<file path="src/rtl/lsu_pkg.sv">
// Shared load/store sequencer types: FSM states, access-size encodings and the
// latched request payload.
package lsu_pkg;

  typedef enum logic [1:0] {IDLE, LO, HI, RESP} lsu_state_t;

  localparam logic [1:0] MEM_B = 2'b00;
  localparam logic [1:0] MEM_H = 2'b01;
  localparam logic [1:0] MEM_W = 2'b10;
  localparam logic [1:0] MEM_D = 2'b11;

  localparam int unsigned CNT_W = 16;

  // Request fields that must survive past the IDLE acceptance cycle
  typedef struct packed {
    logic        write;
    logic [1:0]  size;
    logic        uns;
    logic [1:0]  off;
    logic [31:0] wdata_hi;
  } lsu_req_t;

  function automatic logic is_aligned(input logic [1:0] size, input logic [2:0] addr);
    logic ok;
    case (size)
      MEM_B:   ok = 1'b1;
      MEM_H:   ok = (addr[0] == 1'b0);
      MEM_W:   ok = (addr[1:0] == 2'b00);
      default: ok = (addr == 3'b000);
    endcase
    return ok;
  endfunction

endpackage

</file>
<file path="src/rtl/lsu_bus_sequencer_if.sv">
// 32-bit request/acknowledge data-memory bus between the sequencer and the slave.
interface lsu_bus_sequencer_if #(
  parameter int unsigned ADDR_W = 64
);
  logic              bus_req;
  logic              bus_we;
  logic [ADDR_W-1:0] bus_addr;
  logic [31:0]       bus_wdata;
  logic [3:0]        bus_be;
  logic              bus_ack;
  logic [31:0]       bus_rdata;
  logic              bus_err;

  modport master (
    output bus_req, bus_we, bus_addr, bus_wdata, bus_be,
    input  bus_ack, bus_rdata, bus_err
  );

  modport slave (
    input  bus_req, bus_we, bus_addr, bus_wdata, bus_be,
    output bus_ack, bus_rdata, bus_err
  );
endinterface

</file>
<file path="src/rtl/lsu_lane_align.sv">
// Byte-lane placement for stores and lane extraction plus sign/zero extension
// for loads; purely combinational.
module lsu_lane_align
  import lsu_pkg::*;
(
  input  logic [1:0]  st_size,
  input  logic [1:0]  st_off,
  input  logic [31:0] st_data,
  output logic [3:0]  be,
  output logic [31:0] wdata,
  input  logic [1:0]  ld_size,
  input  logic [1:0]  ld_off,
  input  logic        ld_unsigned,
  input  logic [31:0] ld_data,
  output logic [63:0] ld_ext
);

  logic [31:0] shifted;

  always_comb begin
    case (st_size)
      MEM_B:   be = 4'b0001 << st_off;
      MEM_H:   be = 4'b0011 << st_off;
      default: be = 4'hF;
    endcase
    wdata = st_data << {st_off, 3'b000};
  end

  always_comb begin
    shifted = ld_data >> {ld_off, 3'b000};
    case (ld_size)
      MEM_B:   ld_ext = ld_unsigned ? 64'(shifted[7:0])  : {{56{shifted[7]}},  shifted[7:0]};
      MEM_H:   ld_ext = ld_unsigned ? 64'(shifted[15:0]) : {{48{shifted[15]}}, shifted[15:0]};
      MEM_W:   ld_ext = ld_unsigned ? 64'(shifted)       : {{32{shifted[31]}}, shifted};
      default: ld_ext = {32'h0, shifted};
    endcase
  end

endmodule

</file>
<file path="src/rtl/lsu_bus_sequencer.sv">
// Sequences core loads/stores onto a 32-bit req/ack bus, splitting doublewords
// into two beats and reporting misalignment, bus error and timeout.
module lsu_bus_sequencer
  import lsu_pkg::*;
#(
  parameter int unsigned TIMEOUT_CYCLES = 255,
  parameter int unsigned ADDR_W         = 64
) (
  input  logic              clk,
  input  logic              rst_n,
  input  logic              req_valid,
  input  logic              req_write,
  input  logic [1:0]        req_size,
  input  logic              req_unsigned,
  input  logic [ADDR_W-1:0] req_addr,
  input  logic [63:0]       req_wdata,
  output logic              busy,
  output logic              resp_valid,
  output logic [63:0]       resp_rdata,
  output logic              resp_fault,
  output logic              resp_misaligned,
  lsu_bus_sequencer_if.master bus
);

  localparam logic [CNT_W-1:0] CNT_LAST = CNT_W'(TIMEOUT_CYCLES - 1);

  lsu_state_t        state, state_n;
  lsu_req_t          rq;
  logic [31:0]       lo_word;
  logic [CNT_W-1:0]  cnt, cnt_n;

  logic              bus_req_q, bus_req_n, bus_we_q, bus_we_n;
  logic [ADDR_W-1:0] bus_addr_q, bus_addr_n;
  logic [31:0]       bus_wdata_q, bus_wdata_n;
  logic [3:0]        bus_be_q, bus_be_n;
  logic              resp_valid_n, resp_fault_n, resp_mis_n;
  logic [63:0]       resp_rdata_n;

  logic              req_aligned, accept, expire;
  logic [3:0]        st_be;
  logic [31:0]       st_wdata;
  logic [63:0]       ld_ext;

  assign req_aligned = is_aligned(req_size, req_addr[2:0]);
  assign accept      = (state == IDLE) && req_valid && req_aligned;
  assign expire      = !bus.bus_ack && (cnt == CNT_LAST);
  assign busy        = (state == LO) || (state == HI) || accept;

  assign bus.bus_req   = bus_req_q;
  assign bus.bus_we    = bus_we_q;
  assign bus.bus_addr  = bus_addr_q;
  assign bus.bus_wdata = bus_wdata_q;
  assign bus.bus_be    = bus_be_q;

  lsu_lane_align u_align (
    .st_size     (req_size),
    .st_off      (req_addr[1:0]),
    .st_data     (req_wdata[31:0]),
    .be          (st_be),
    .wdata       (st_wdata),
    .ld_size     (rq.size),
    .ld_off      (rq.off),
    .ld_unsigned (rq.uns),
    .ld_data     (bus.bus_rdata),
    .ld_ext      (ld_ext)
  );

  always_ff @(posedge clk or negedge rst_n) begin
    if (!rst_n) state <= IDLE;
    else        state <= state_n;
  end

  always_comb begin
    state_n = state;
    case (state)
      IDLE: if (req_valid) state_n = req_aligned ? LO : RESP;
      LO: begin
        if (bus.bus_ack) state_n = (rq.size == MEM_D && !bus.bus_err) ? HI : RESP;
        else if (expire) state_n = RESP;
      end
      HI:      if (bus.bus_ack || expire) state_n = RESP;
      default: state_n = IDLE;
    endcase
  end

  // Next values for the registered bus and response outputs
  always_comb begin
    bus_req_n    = bus_req_q;
    bus_we_n     = bus_we_q;
    bus_addr_n   = bus_addr_q;
    bus_wdata_n  = bus_wdata_q;
    bus_be_n     = bus_be_q;
    resp_valid_n = 1'b0;
    resp_fault_n = 1'b0;
    resp_mis_n   = 1'b0;
    resp_rdata_n = 64'h0;
    cnt_n        = cnt;
    case (state)
      IDLE: begin
        if (accept) begin
          bus_req_n   = 1'b1;
          bus_we_n    = req_write;
          bus_addr_n  = {req_addr[ADDR_W-1:2], 2'b00};
          bus_be_n    = st_be;
          bus_wdata_n = st_wdata;
          cnt_n       = '0;
        end else if (req_valid) begin
          resp_valid_n = 1'b1;
          resp_mis_n   = 1'b1;
        end
      end
      LO: begin
        if (bus.bus_ack) begin
          if (rq.size == MEM_D && !bus.bus_err) begin
            bus_addr_n  = bus_addr_q + ADDR_W'(4);
            bus_be_n    = 4'hF;
            bus_wdata_n = rq.wdata_hi;
            cnt_n       = '0;
          end else begin
            bus_req_n    = 1'b0;
            resp_valid_n = 1'b1;
            resp_fault_n = bus.bus_err;
            resp_rdata_n = (bus.bus_err || rq.write) ? 64'h0 : ld_ext;
          end
        end else if (expire) begin
          bus_req_n    = 1'b0;
          resp_valid_n = 1'b1;
          resp_fault_n = 1'b1;
        end else begin
          cnt_n = cnt + CNT_W'(1);
        end
      end
      HI: begin
        if (bus.bus_ack) begin
          bus_req_n    = 1'b0;
          resp_valid_n = 1'b1;
          resp_fault_n = bus.bus_err;
          resp_rdata_n = (bus.bus_err || rq.write) ? 64'h0 : {bus.bus_rdata, lo_word};
        end else if (expire) begin
          bus_req_n    = 1'b0;
          resp_valid_n = 1'b1;
          resp_fault_n = 1'b1;
        end else begin
          cnt_n = cnt + CNT_W'(1);
        end
      end
      default: ;
    endcase
  end

  always_ff @(posedge clk or negedge rst_n) begin
    if (!rst_n) begin
      bus_req_q       <= 1'b0;
      bus_we_q        <= 1'b0;
      bus_addr_q      <= '0;
      bus_wdata_q     <= 32'h0;
      bus_be_q        <= 4'h0;
      resp_valid      <= 1'b0;
      resp_fault      <= 1'b0;
      resp_misaligned <= 1'b0;
      resp_rdata      <= 64'h0;
      cnt             <= '0;
      rq              <= '0;
      lo_word         <= 32'h0;
    end else begin
      bus_req_q       <= bus_req_n;
      bus_we_q        <= bus_we_n;
      bus_addr_q      <= bus_addr_n;
      bus_wdata_q     <= bus_wdata_n;
      bus_be_q        <= bus_be_n;
      resp_valid      <= resp_valid_n;
      resp_fault      <= resp_fault_n;
      resp_misaligned <= resp_mis_n;
      resp_rdata      <= resp_rdata_n;
      cnt             <= cnt_n;
      if (accept) rq <= '{write: req_write, size: req_size, uns: req_unsigned,
                          off: req_addr[1:0], wdata_hi: req_wdata[63:32]};
      if (state == LO && bus.bus_ack) lo_word <= bus.bus_rdata;
    end
  end

endmodule
</file>
<file path="src/flat_wrapper.sv">
// flat-port wrapper written by rule: the top's interface ports become plain ports
module lsu_bus_sequencer_flat import lsu_pkg::*;
#(
  parameter int unsigned TIMEOUT_CYCLES = 255,
  parameter int unsigned ADDR_W         = 64
)
  (clk, rst_n, req_valid, req_write, req_size, req_unsigned, req_addr, req_wdata, busy, resp_valid, resp_rdata, resp_fault, resp_misaligned, bus_bus_req, bus_bus_we, bus_bus_addr, bus_bus_wdata, bus_bus_be, bus_bus_ack, bus_bus_rdata, bus_bus_err);
  lsu_bus_sequencer_if #(.ADDR_W(ADDR_W)) bus_i ();
  input  logic clk;
  input  logic rst_n;
  input  logic req_valid;
  input  logic req_write;
  input  logic [1:0] req_size;
  input  logic req_unsigned;
  input  logic [ADDR_W-1:0] req_addr;
  input  logic [63:0] req_wdata;
  output logic busy;
  output logic resp_valid;
  output logic [63:0] resp_rdata;
  output logic resp_fault;
  output logic resp_misaligned;
  output wire logic [$bits(bus_i.bus_req)-1:0] bus_bus_req;
  output wire logic [$bits(bus_i.bus_we)-1:0] bus_bus_we;
  output wire logic [$bits(bus_i.bus_addr)-1:0] bus_bus_addr;
  output wire logic [$bits(bus_i.bus_wdata)-1:0] bus_bus_wdata;
  output wire logic [$bits(bus_i.bus_be)-1:0] bus_bus_be;
  input wire logic [$bits(bus_i.bus_ack)-1:0] bus_bus_ack;
  input wire logic [$bits(bus_i.bus_rdata)-1:0] bus_bus_rdata;
  input wire logic [$bits(bus_i.bus_err)-1:0] bus_bus_err;
  assign bus_bus_req = bus_i.bus_req;
  assign bus_bus_we = bus_i.bus_we;
  assign bus_bus_addr = bus_i.bus_addr;
  assign bus_bus_wdata = bus_i.bus_wdata;
  assign bus_bus_be = bus_i.bus_be;
  assign bus_i.bus_ack = bus_bus_ack;
  assign bus_i.bus_rdata = bus_bus_rdata;
  assign bus_i.bus_err = bus_bus_err;
  lsu_bus_sequencer #(.TIMEOUT_CYCLES(TIMEOUT_CYCLES), .ADDR_W(ADDR_W)) u_core (.clk(clk), .rst_n(rst_n), .req_valid(req_valid), .req_write(req_write), .req_size(req_size), .req_unsigned(req_unsigned), .req_addr(req_addr), .req_wdata(req_wdata), .busy(busy), .resp_valid(resp_valid), .resp_rdata(resp_rdata), .resp_fault(resp_fault), .resp_misaligned(resp_misaligned), .bus(bus_i));
endmodule
</file>
<file path="config.mk">
export PLATFORM = asap7
export DESIGN_NAME = lsu_bus_sequencer_flat
export DESIGN_NICKNAME = d
export VERILOG_FILES = /design/src/rtl/lsu_pkg.sv /design/src/rtl/lsu_bus_sequencer_if.sv /design/src/rtl/lsu_lane_align.sv /design/src/rtl/lsu_bus_sequencer.sv /design/src/flat_wrapper.sv
export SDC_FILE = /design/constraint.sdc
export NUM_CORES = 1
export LEC_CHECK = 0
export BUFFER_PORTS_ARGS = -buffer_cell BUFx2_ASAP7_75t_R
export CORE_AREA = 1 1 23.4 18.1
export CORNER = WC
export CTS_CLUSTER_DIAMETER = 40
export DETAILED_ROUTE_END_ITERATION = 12
export DIE_AREA = 0 0 24.4 19.1
export PLACE_DENSITY = 0.85
export SYNTH_ARGS = -nofsm -noshare
export SYNTH_HDL_FRONTEND = slang
export SYNTH_SLANG_ARGS = --single-unit
</file>
<file path="constraint.sdc">
# times in ps, capacitances in fF
create_clock -name clk -period 765 [get_ports clk]
set_input_delay 153 -clock clk [delete_from_list [all_inputs] [get_ports clk]]
set_output_delay 153 -clock clk [all_outputs]
set_load 1 [all_outputs]
</file>
* Yosys cells after proc, flatten, opt, wreduce, memory -nomap -nowiden
Cells that the tools add are included.
Word-level totals: register bits after elaboration 257, memories kept 0, memory bits (read-only) 0, output and inout bits 170, bits in latches 0, input bits 169, memory bits (writable) 0
Operators by class: add/sub/neg operators 2, bitwise gates (word level) 1, div/mod/pow operators 0, magnitude comparators 0, multipliers 0, shifts and indexed selects 4, reductions and logical operators 23, mux-type cells 55, equal/unequal tests 17
Operators with widths (number):
- 64-bit two-way mux | 11
- 64-bit one-hot mux with 2 select lines | 2
- 64-bit one-hot mux with 3 select lines | 1
- 32-bit two-way mux | 3
- 16-bit two-way mux | 5
- 64-bit by 3-bit adder with 64-bit output (second input constant) | 1
- 32-bit one-hot mux with 2 select lines | 1
- 16-bit one-hot mux with 3 select lines | 1
- 32-bit by 5-bit left shift with 32-bit output | 1
- 32-bit by 5-bit right shift with 32-bit output | 1
- 16-bit by 1-bit adder with 16-bit output (second input constant) | 1
- 16-bit by 8-bit == test with 1-bit output (second input constant) | 1
- 1-bit two-way mux | 16
- 4-bit one-hot mux with 2 select lines | 2
- 4-bit two-way mux | 3
- 2-bit two-way mux | 5
- 1-bit one-hot mux with 3 select lines | 3
- 2-bit == test (second input constant) | 4
- 2-bit logical NOT | 4
- 2-bit inequality test (second input constant) | 4
- 4-bit AND reduction | 2
- 2-bit by 1-bit == test with 1-bit output (second input constant) | 3
- 3-bit by 2-bit inequality test with 1-bit output (second input constant) | 2
- 2-bit one-hot mux with 3 select lines | 1
- other kinds (14) | 24

* Depth between registers and ports, before layout
Gate-level depths: netlist of the first run.
depth in word-level cells 7, depth in mapped cells 9

* Cells and area by module
From an unflattened synthesis of the first run, not the netlist that was laid out.
Unflattened totals: cells, all modules 1676, area, all modules 221.310 µm²
Modules (own cells, without submodules):
- lsu_bus_sequencer | area each 197.267 µm², cells an instance 1411, times used 1
- lsu_lane_align | area each 24.042 µm², cells an instance 265, times used 1

* Worst setup path before layout of the first run
Ideal clock, no wire load.
path type register to register, start point reg u_core.bus_addr_q[2], in the netlist u_core.bus.bus_addr[2], end point reg u_core.bus_addr_q[55], in the netlist u_core.bus.bus_addr[55], arrival 562.6 ps, cell stages (with the launch flop) 8, required time 754.2 ps, clock period less this slack 573.4 ps, setup slack 191.6 ps, cell sequence DFFASRHQNx1 -> OR5x1 -> OR4x1 -> OR4x1 -> BUFx6f -> OR4x1 -> OR5x1 -> AND3x2
On the way: word-level cells in the longest chain between the ends 4
Ends and longest elaborated chain:
- start, declared | line lsu_bus_sequencer.sv:33 | logic [ADDR_W-1:0] bus_addr_q, bus_addr_n;
- start signal, assigned | line lsu_bus_sequencer.sv:168 | bus_addr_q <= bus_addr_n;
- 64-bit by 3-bit adder with 64-bit output | line lsu_bus_sequencer.sv:115 | bus_addr_n = bus_addr_q + ADDR_W'(4);
- 64-bit two-way mux | line lsu_bus_sequencer.sv:114 | if (rq.size == MEM_D && !bus.bus_err) begin
- 64-bit two-way mux | line lsu_bus_sequencer.sv:113 | if (bus.bus_ack) begin
- 64-bit one-hot mux with 2 select lines | line lsu_bus_sequencer.sv:98 | case (state)
Every way passes these cells. The select of a mux whose other input is x is not followed. A chain may end at the register's enable or synchronous reset.

* Final worst setup path of the first run
start point reg u_core.state[0], end point out busy
On the way: word-level cells in the longest chain between the ends 4
Ends and longest elaborated chain:
- start, declared | line lsu_bus_sequencer.sv:27 | lsu_state_t state, state_n;
- start signal, assigned | line lsu_bus_sequencer.sv:70 | else state <= state_n;
- 2-bit logical NOT | line lsu_bus_sequencer.sv:45 | assign accept = (state == IDLE) && req_valid && req_aligned;
- 1-bit logical AND (2 in a row) | line lsu_bus_sequencer.sv:45
- 1-bit logical OR (*) | line lsu_bus_sequencer.sv:47 | assign busy = (state == LO) || (state == HI) || accept;
- end, declared | line flat_wrapper.sv:17 | output logic busy;
Every way passes the cells marked *; elsewhere a longest branch is shown, timed or not.

==> impl_metrics.toml, run 1 <==
[sta]
fmaxAchievable_mhz = 1490
slew_headroom_pct = 20.9
hold-worst-slack_ps = 59.2
maxSlewViolCount = 0
skew_ps = 12.8
min_period_ps = 671
setup_tns_ps = 0
rsz0062_at_grt = "no"
setup-violations-final = 0
worstMarginPinSlew_ps = 253
hold_viol = 0
post-route-period-util_pct = 87.7

[drt]
drcViolationCount = 0
initialDrtViolationCount = 528
viasPerCell = 7.99
postRouteAntennaNets = 0
routed_wl_mm = 5.58
wire_per_inst_um = 2.56
num_vias = 17385
drt_first_pass_iters = 7

[cells_and_area]
area_growth_pct = 19.6
multi_input_area_um2 = 93.5
antennaDiodeCount = 0
final-seq-area_um2 = 96.3
drive_gt1_share_pct = 31.6
final_cell_count_no_fill = 2176
n_fill_cell = 1901
final_nets = 2209

[cts]
path_clk_slew_ps = 25
cts_resized = 0
ctsHoldBuffers = 0
clock-sinks = 254
clock-root-buffer = "BUFx8"
cts_buffers = 16
ctsHtreeMaxLevel = 1
clock_latency_ps = 122
cts_tree = "built"
cts_setup_buffers = 0
clockBufferDepth = 3

[die]
io_pins = 339
rows = 63
dieArea_um2 = 466
dieWidth_um = 24.4
start_util_pct = 54.8
coreArea_um2 = 380
fp.dieH_um = 19.1

[yosys]
synth_top_area_share_pct = 46.2
synth_common_cells = "254 x DFFASRHQNx1, 229 x INVx1, 217 x AO21x1, 113 x BUFx2, 98 x AND2x2"
postSynthRegisterBits = 254
syn-cell-area_um2 = 208
syn_area_per_cell_um2 = 0.138
seq_area_frac_synth_pct = 46.2
synth-main-ff-cell = "DFFASRHQNx1"
synth.area.top_cells = "DFFASRHQNx1 46%, AO21x1 9.1%, INVx1 4.8%"
synth_largest_area_cell = "DFFASRHQNx1"
ys_types = 38
async_flop_share_pct = 100
synth.most_common_cell = "DFFASRHQNx1"
synthCells = 1513
synth.yosys.warnings = 1

[placement]
portBuffers = 336
place.gp.congestion = 0.651
dp_hpwl_mm = 4.20
place_inst = 2148

[setup_path]
crit_path_end_kind = "output pin"
start_kind = "register"
required_ps = 612
crit_fanout = 13
critPathKind = "register to output pin"
crit_arrival_ps = 518

[grt]
gr-total-overflow = 0
grt_max_degree = 97
grt_use_total_pct = 14.1
grt_pass1_wl_mm = 8.44
first_global_vias = 15685

[power]
ir_drop_v = 0.00291
leakage_nw = 2370
power_density_nw_per_um2 = 6120

[run]
drv_cap = 0

[hold_path]
hold_path.class = "input port to asynchronous set/reset pin"

[status]
status = "completed"
==> state kept, by name, indices dropped and copies added (netlist names), 2 cells and up <==
| name | count |
|---|---|
| u_core.lo_word | 32 |
| u_core.cnt | 16 |
| u_core.resp_rdata | 64 |
| u_core.bus.bus_wdata | 32 |
| u_core.bus.bus_addr | 62 |
| u_core.rq | 38 |
| u_core.bus.bus_be | 4 |
| u_core.state | 2 |
==> critical path, cell delays in order (launching register included) <==
cell	delay [ps]
DFFASRHQNx1	134
NAND3x1	60
AO211x2	80
AND2x2	57
INVx1	27
BUFx2	35
==> kinds of logic (layout without fill, tap and decap cells) <==
| family | count (synthesis) | count (layout) | synth area share [%] |
|---|---|---|---|
| xor gates and xnor gates | 5 | 5 | 0.385 |
| buffers and inverters | 344 | 627 | 8.87 |
| and+or+nand+nor | 387 | 387 | 17.2 |
| other | 2 | 256 | 0.0420 |
| AOI/OAI and AO/OA | 521 | 521 | 27.3 |
| DFF | 254 | 254 | 46.2 |
==> worst paths after layout <==
kind	slack, ps	to	depth (start not counted)	start
max	94	busy	5	u_core.state[0]$_DFFE_PN0P_
max in group asynchronous	491	u_core.rq[29]$_DFFE_PN0P_	2	rst_n
min	59	u_core.resp_rdata[2]$_DFF_PN0_	1	rst_n
max reg2reg	108	u_core.resp_rdata[47]$_DFF_PN0_	6	u_core.state[0]$_DFFE_PN0P_
min in group clk	62	u_core.rq[3]$_DFFE_PN0P_	2	req_wdata[35]
min reg2reg	81	u_core.resp_rdata[1]$_DFF_PN0_	1	u_core.lo_word[1]$_DFFE_PN0P_
==> cell type report <==
type                       count  area share, %
inverter                     229           4.02
timing repair buffer         370           11.1
clock buffer                  22           2.29
sequential                   254           38.6
clock inverter                 6          0.439
multi-input combinational    913           37.5
tap                          126           1.47
tie                          256           4.49
==> stage by stage <==
stage | power (mW) | worst slack [ps] | area [µm²] | utilization, %
finish | 1.52 | 94.0 | 249 | 65.6
global route | 1.57 | 80.4 | 249 | 65.6
CTS | 1.52 | 102 | 249 | 65.6
detailed placement | 1.28 | 119 | 242 | 63.8
global placement | 1.27 | 130 | 242 | 63.8
floorplan | 1.10 | 192 | 219 | -
==> placed cells by master (no fill, tap or decap), types with 39 or more instances in the layout <==
cell / netlist / final
BUFx2: 113 / 357
DFFASRHQNx1: 254 / 254
TIEHIx1: 1 / 254
INVx1: 229 / 229
AO21x1: 217 / 217
AND2x2: 98 / 98
OA21x2: 78 / 78
OR3x1: 63 / 63
OR4x1: 63 / 63
NOR2x1: 39 / 39
==> routing by layer <==
metal	share of wire, %	GRT usage [%]	wire length (µm)	vias up
M7	0	0	0	-
M6	0.072	0	4	0
M5	5.1	3.85	282	2
M2	31	33.4	1700	9123
M1	-	-	-	6022
M4	19	5.70	1040	316
M3	46	26.9	2550	1922
==> where the power goes <==
part | leakage [nW] | total (mW) | internal (mW) | switching (mW)
Combinational | 1660 | 0.729 | 0.355 | 0.372
Clock | 134 | 0.240 | 0.126 | 0.113
Sequential | 582 | 0.556 | 0.444 | 0.111
Total | 2370 | 1.52 | 0.926 | 0.597
No activity file was read; power rests on OpenSTA's default activity.
==> run 2: changes to the inputs <==
- RECOVER_POWER: default -> 50
==> run 2 against run 1 <==
The run now ends with max-slew violations unresolved. Die area is the same. Count of clock-buffer cells in the layout is the same. Worst hold slack gained 2.5 ps. Sequential power is essentially flat. Sequential share of layout area is essentially flat. Critical path type unchanged. Critical endpoint unchanged. Largest power group unchanged. Highest routed layer unchanged.
==> impl_metrics.toml, run 2 (same netlist as run 1, synthesis figures left out) <==
[status]
status = "finished, violations left"
violations = "max-slew violations"

[die]
dieWidth_um = 24.4
dieArea_um2 = 466
fp.dieH_um = 19.1
rows = 63
coreArea_um2 = 380
io_pins = 339
start_util_pct = 54.8

[drt]
postRouteAntennaNets = 0
num_vias = 17355
wl_m4_mm = 1.04
routedLengthm2_mm = 1.70
initialDrtViolationCount = 535
viasPerCell = 7.98
m3_length_mm = 2.55
wire_per_inst_um = 2.56
drcViolationCount = 0
drt_first_pass_iters = 6
routed_wl_mm = 5.57

[setup_path]
crit_fanout = 13
ff2ff_setup_slack_ps = 107
crit_path_end_kind = "output pin"
required_ps = 612
startpoint = "u_core.state[0]$_DFFE_PN0P_"
start_kind = "register"
reg2reg_from = "u_core.state[0]$_DFFE_PN0P_"
worstRegToRegCells = 6
critPathKind = "register to output pin"
timing.rr.end = "u_core.resp_rdata[47]$_DFF_PN0_"
critPathCapture = "busy"
crit_arrival_ps = 518

[cts]
path_clk_slew_ps = 26
cts_tree = "built"
clock_latency_ps = 122
clock-root-buffer = "BUFx8"
cts_resized = 0
cts_buffers = 16
clockBufferDepth = 3
ctsHtreeMaxLevel = 1
ctsHoldBuffers = 0
clock-sinks = 254
cts_setup_buffers = 0

[placement]
portBuffers = 336
dp_hpwl_mm = 4.20
placed_area_um2 = 242
place.gp.congestion = 0.651

[cells_and_area]
n_fill_cell = 1909
area_growth_pct = 19.5
most-common-layout-cells = "362 x BUFx2, 254 x DFFASRHQNx1, 254 x TIEHIx1, 229 x INVx1, 217 x AO21x1"
final_common_cell = "BUFx2"
final_nets = 2209
regMostFlops = "u_core.resp_rdata"
drive_gt1_share_pct = 31.6
antennaDiodeCount = 0
largest_reg_flops = 64
final_area_um2 = 249

[grt]
global_route.usage.m3_pct = 26.9
grt_max_degree = 97
busiest_layer = "M2"
globalRoutem4Util_pct = 5.70
gr-total-overflow = 0
first_global_vias = 15685
use_m2_pct = 33.4
grt_use_total_pct = 14.1
grt_pass1_wl_mm = 8.44

[sta]
slew_headroom_pct = -98.6
min_period_ps = 671
post-route-period-util_pct = 87.7
fmaxAchievable_mhz = 1490
skew_ps = 12.6
hold_viol = 0
maxSlewViolCount = 261
setup-violations-final = 0
setup_tns_ps = 0
rsz0062_at_grt = "no"
worstMarginPinSlew_ps = 635

[run]
drv_cap = 0

[power]
ir_drop_v = 0.00290
power_density_nw_per_um2 = 6120
leakage_nw = 2370

[hold_path]
hold_path.class = "input port to register"
## run 2: cell count changes in the layout (fill, tap and decap cells not counted)
cell    change
BUFx6f      -1
BUFx5       -2
BUFx8       -1
BUFx2       +5
BUFx3       -1
## run 2: area by class of cell
class                      instances  area, µm²  share of cell area (%)
clock inverter                     6       1.09                   0.439
multi-input combinational        913       93.5                    37.6
timing repair buffer             370       27.5                    11.0
sequential                       254       96.3                    38.7
tie                              256       11.2                    4.50
tap                              126       3.67                    1.48
clock buffer                      22       5.72                    2.30
inverter                         229       10.0                    4.02
## run 2: layer usage
layer  share of wire [%]  vias up
M3                    46     1923
M5                   5.1        2
M4                    19      322
M1                     -     6022
M7                     0        -
M2                    31     9086
M6                 0.072        0
## run 2: report_power, final
group | leakage [nW] | internal (mW) | switching (mW)
registers | 582 | 0.444 | 0.111
clock network | 134 | 0.126 | 0.114
logic | 1650 | 0.355 | 0.372
## run 2: critical path, stage by stage, from the launching register on
cell and delay, ps:
DFFASRHQNx1 134, NAND3x1 60, AO211x2 80, AND2x2 57
INVx1 27, BUFx2 35
## run 2: how the worst min path moves through the flow
| stage | end | depth (start not counted) | startpoint | slack (ps) |
|---|---|---|---|---|
| floorplan | u_core.bus.bus_req$_DFFE_PN0P_ | 1 | u_core.bus.bus_req$_DFFE_PN0P_ | 80 |
| global route | u_core.rq[0]$_DFFE_PN0P_ | 2 | req_wdata[32] | 55 |
| detailed placement | u_core.bus.bus_wdata[24]$_DFFE_PN0P_ | 1 | u_core.bus.bus_wdata[24]$_DFFE_PN0P_ | 85 |
| finish | u_core.rq[3]$_DFFE_PN0P_ | 2 | req_wdata[35] | 62 |
| global placement | u_core.bus.bus_wdata[24]$_DFFE_PN0P_ | 1 | u_core.bus.bus_wdata[24]$_DFFE_PN0P_ | 85 |
| CTS | u_core.rq[16]$_DFFE_PN0P_ | 2 | req_wdata[48] | 60 |
## run 2: stage by stage
step | util, % | hold slack [ps] | std cells | power, mW | setup slack [ps]
after floorplan | - | 80.4 | 1767 | 1.10 | 192
after global placement | 63.8 | 84.5 | 2148 | 1.27 | 130
after detailed placement | 63.8 | 84.5 | 2148 | 1.28 | 119
after CTS | 65.6 | 60.5 | 2176 | 1.52 | 102
after global routing | 65.5 | 55.5 | 2176 | 1.57 | 80.4
final | 65.5 | 61.7 | 2176 | 1.52 | 94.0
==> run 3: changes to the inputs <==
- CORE_AREA: 1 1 23.4 18.1 -> 1 1 20.4 20.6
- CTS_CLUSTER_SIZE: default -> 8
- DIE_AREA: 0 0 24.4 19.1 -> 0 0 21.4 21.6
- PLACE_DENSITY: 0.85 -> 0.86
==> run 3 against run 2 <==
The flow still finishes with violations (max-slew violations). Via count is 0.58% lower. Non-clock buffer count shrank 4. Sequential power about the same. Worst hold slack lost 21 ps. Wire length decreased by 1.0%. Register-to-register slack about the same. Fmax down 0.32%. Power fell by 0.88%. Core utilization grew 0.75 points. First-iteration DRC count shrank 11%. Largest power group unchanged.
==> impl_metrics.toml, run 3 (same netlist as run 1, synthesis figures left out) <==
[cts]
path_clk_slew_ps = 21
clock-sinks = 254
cts_resized = 0
ctsHoldBuffers = 0
ctsHtreeMaxLevel = 2
cts_tree = "built"
clock-root-buffer = "BUFx4"
cts_setup_buffers = 0
clock_latency_ps = 142
cts_buffers = 37
clockBufferDepth = 3

[setup_path]
required_ps = 612
ff2ff_setup_slack_ps = 107
cp_slowest_cell = "DFFASRHQNx1"
crit_fanout = 12
crit_path_cell_trace = "NAND3x1 > AO211x2 > AND2x2 > INVx1 > BUFx2"
cpPeakStageDelay_ps = 126
start_kind = "register"
critPathKind = "register to output pin"
crit_path_end_kind = "output pin"
worstRegToRegCells = 6
cp.buffers_inverters = 2
reg2reg_from = "u_core.bus.bus_addr[2]$_DFFE_PN0P_"
crit_arrival_ps = 520
cp_top_family = "flip-flops"
timing.rr.end = "u_core.bus.bus_addr[55]$_DFFE_PN0P_"
startpoint = "u_core.state[0]$_DFFE_PN0P_"

[drt]
num_vias = 17254
wire_per_inst_um = 2.50
postRouteAntennaNets = 0
drcViolationCount = 0
initialDrtViolationCount = 477
drt_first_pass_iters = 6
routed_wl_mm = 5.52
viasPerCell = 7.83

[cells_and_area]
n_fill_cell = 1906
final_common_cell = "BUFx2"
largest_reg_flops = 64
most-common-layout-cells = "358 x BUFx2, 254 x DFFASRHQNx1, 254 x TIEHIx1, 229 x INVx1, 217 x AO21x1"
drive_gt1_share_pct = 31.9
final_cell_count_no_fill = 2203
area_growth_pct = 19.4
antennaDiodeCount = 0
regMostFlops = "u_core.resp_rdata"
final_nets = 2226

[die]
dieArea_um2 = 462
rows = 72
dieWidth_um = 21.4
io_pins = 339
fp.dieH_um = 21.6
coreArea_um2 = 376
start_util_pct = 55.4

[hold_path]
whs_path_depth = 2
hold_path.class = "input port to register"
min_from = "req_wdata[49]"
hold_path_end = "u_core.rq[17]$_DFFE_PN0P_"

[grt]
gr-total-overflow = 0
grt_max_degree = 81
first_global_vias = 15875
grt_use_total_pct = 14.1
grt_pass1_wl_mm = 8.39

[sta]
worstMarginPinSlew_ps = 566
post-route-period-util_pct = 88.0
rsz0062_at_grt = "no"
skew_ps = 11.8
setup_tns_ps = 0
maxSlewViolCount = 217
hold-worst-slack_ps = 40.7
slew_headroom_pct = -76.8
fmaxAchievable_mhz = 1490
setup-violations-final = 0
min_period_ps = 673
hold_viol = 0

[placement]
portBuffers = 336
place_inst = 2162
place.gp.congestion = 0.582
dp_hpwl_mm = 4.06

[power]
leakage_nw = 2350
ir_drop_v = 0.00194
power_density_nw_per_um2 = 6070

[status]
violations = "max-slew violations"
status = "finished, violations left"

[run]
drv_cap = 0
## run 3: changes by cell type in the layout (fill, tap and decap cells not counted), sizes merged
cell     change
BUF         +12
CKINVDC      -2
INV          -1
## run 3: area by class of cell
| cell class | instances | area [µm²] | share of cell area (%) |
|---|---|---|---|
| tie cells | 256 | 11.2 | 4.50 |
| inverters | 229 | 10.0 | 4.02 |
| repair buffers | 366 | 27.1 | 10.9 |
| clock inverters | 3 | 0.262 | 0.105 |
| flip-flops and latches | 254 | 96.3 | 38.7 |
| well taps | 144 | 4.20 | 1.69 |
| multi-input cells | 913 | 93.5 | 37.6 |
| clock buffers | 38 | 6.28 | 2.52 |
## run 3: per-stage QoR
step	setup WS (ps)	total power, mW	utilization [%]	area (µm²)
after floorplan	192	1.10	-	219
after global placement	109	1.26	64.5	243
after detailed placement	106	1.27	64.5	243
after CTS	90.9	1.50	66.3	249
after global routing	66.6	1.56	66.2	249
final	91.9	1.51	66.2	249
## run 3: routing by layer
| metal | wire length (µm) | vias to the layer above | part of all wire, % | GRT usage, % |
|---|---|---|---|---|
| M6 | 6 | 0 | 0.11 | 0.149 |
| M7 | 0 | - | 0 | 0 |
| M2 | 1600 | 9105 | 29 | 31.3 |
| M5 | 244 | 4 | 4.4 | 3.74 |
| M3 | 2690 | 1839 | 49 | 29.0 |
| M1 | - | 6048 | - | - |
| M4 | 978 | 258 | 18 | 4.99 |
## run 3: worst max-delay path by stage
stage	end	slack (ps)	cells past startpoint
3_5_place_dp	u_core.bus.bus_addr[44]$_DFFE_PN0P_	106	8
6_report	busy	92	5
2_1_floorplan	u_core.bus.bus_addr[55]$_DFFE_PN0P_	192	7
3_3_place_gp	u_core.bus.bus_addr[44]$_DFFE_PN0P_	109	8
5_1_grt	busy	67	5
4_1_cts	busy	91	5
## run 3: report_power, final
| part | internal, mW | switching (mW) | total [mW] |
|---|---|---|---|
| clock network | 0.124 | 0.106 | 0.230 |
| logic | 0.354 | 0.368 | 0.723 |
| registers | 0.445 | 0.112 | 0.557 |
| total | 0.923 | 0.585 | 1.51 |
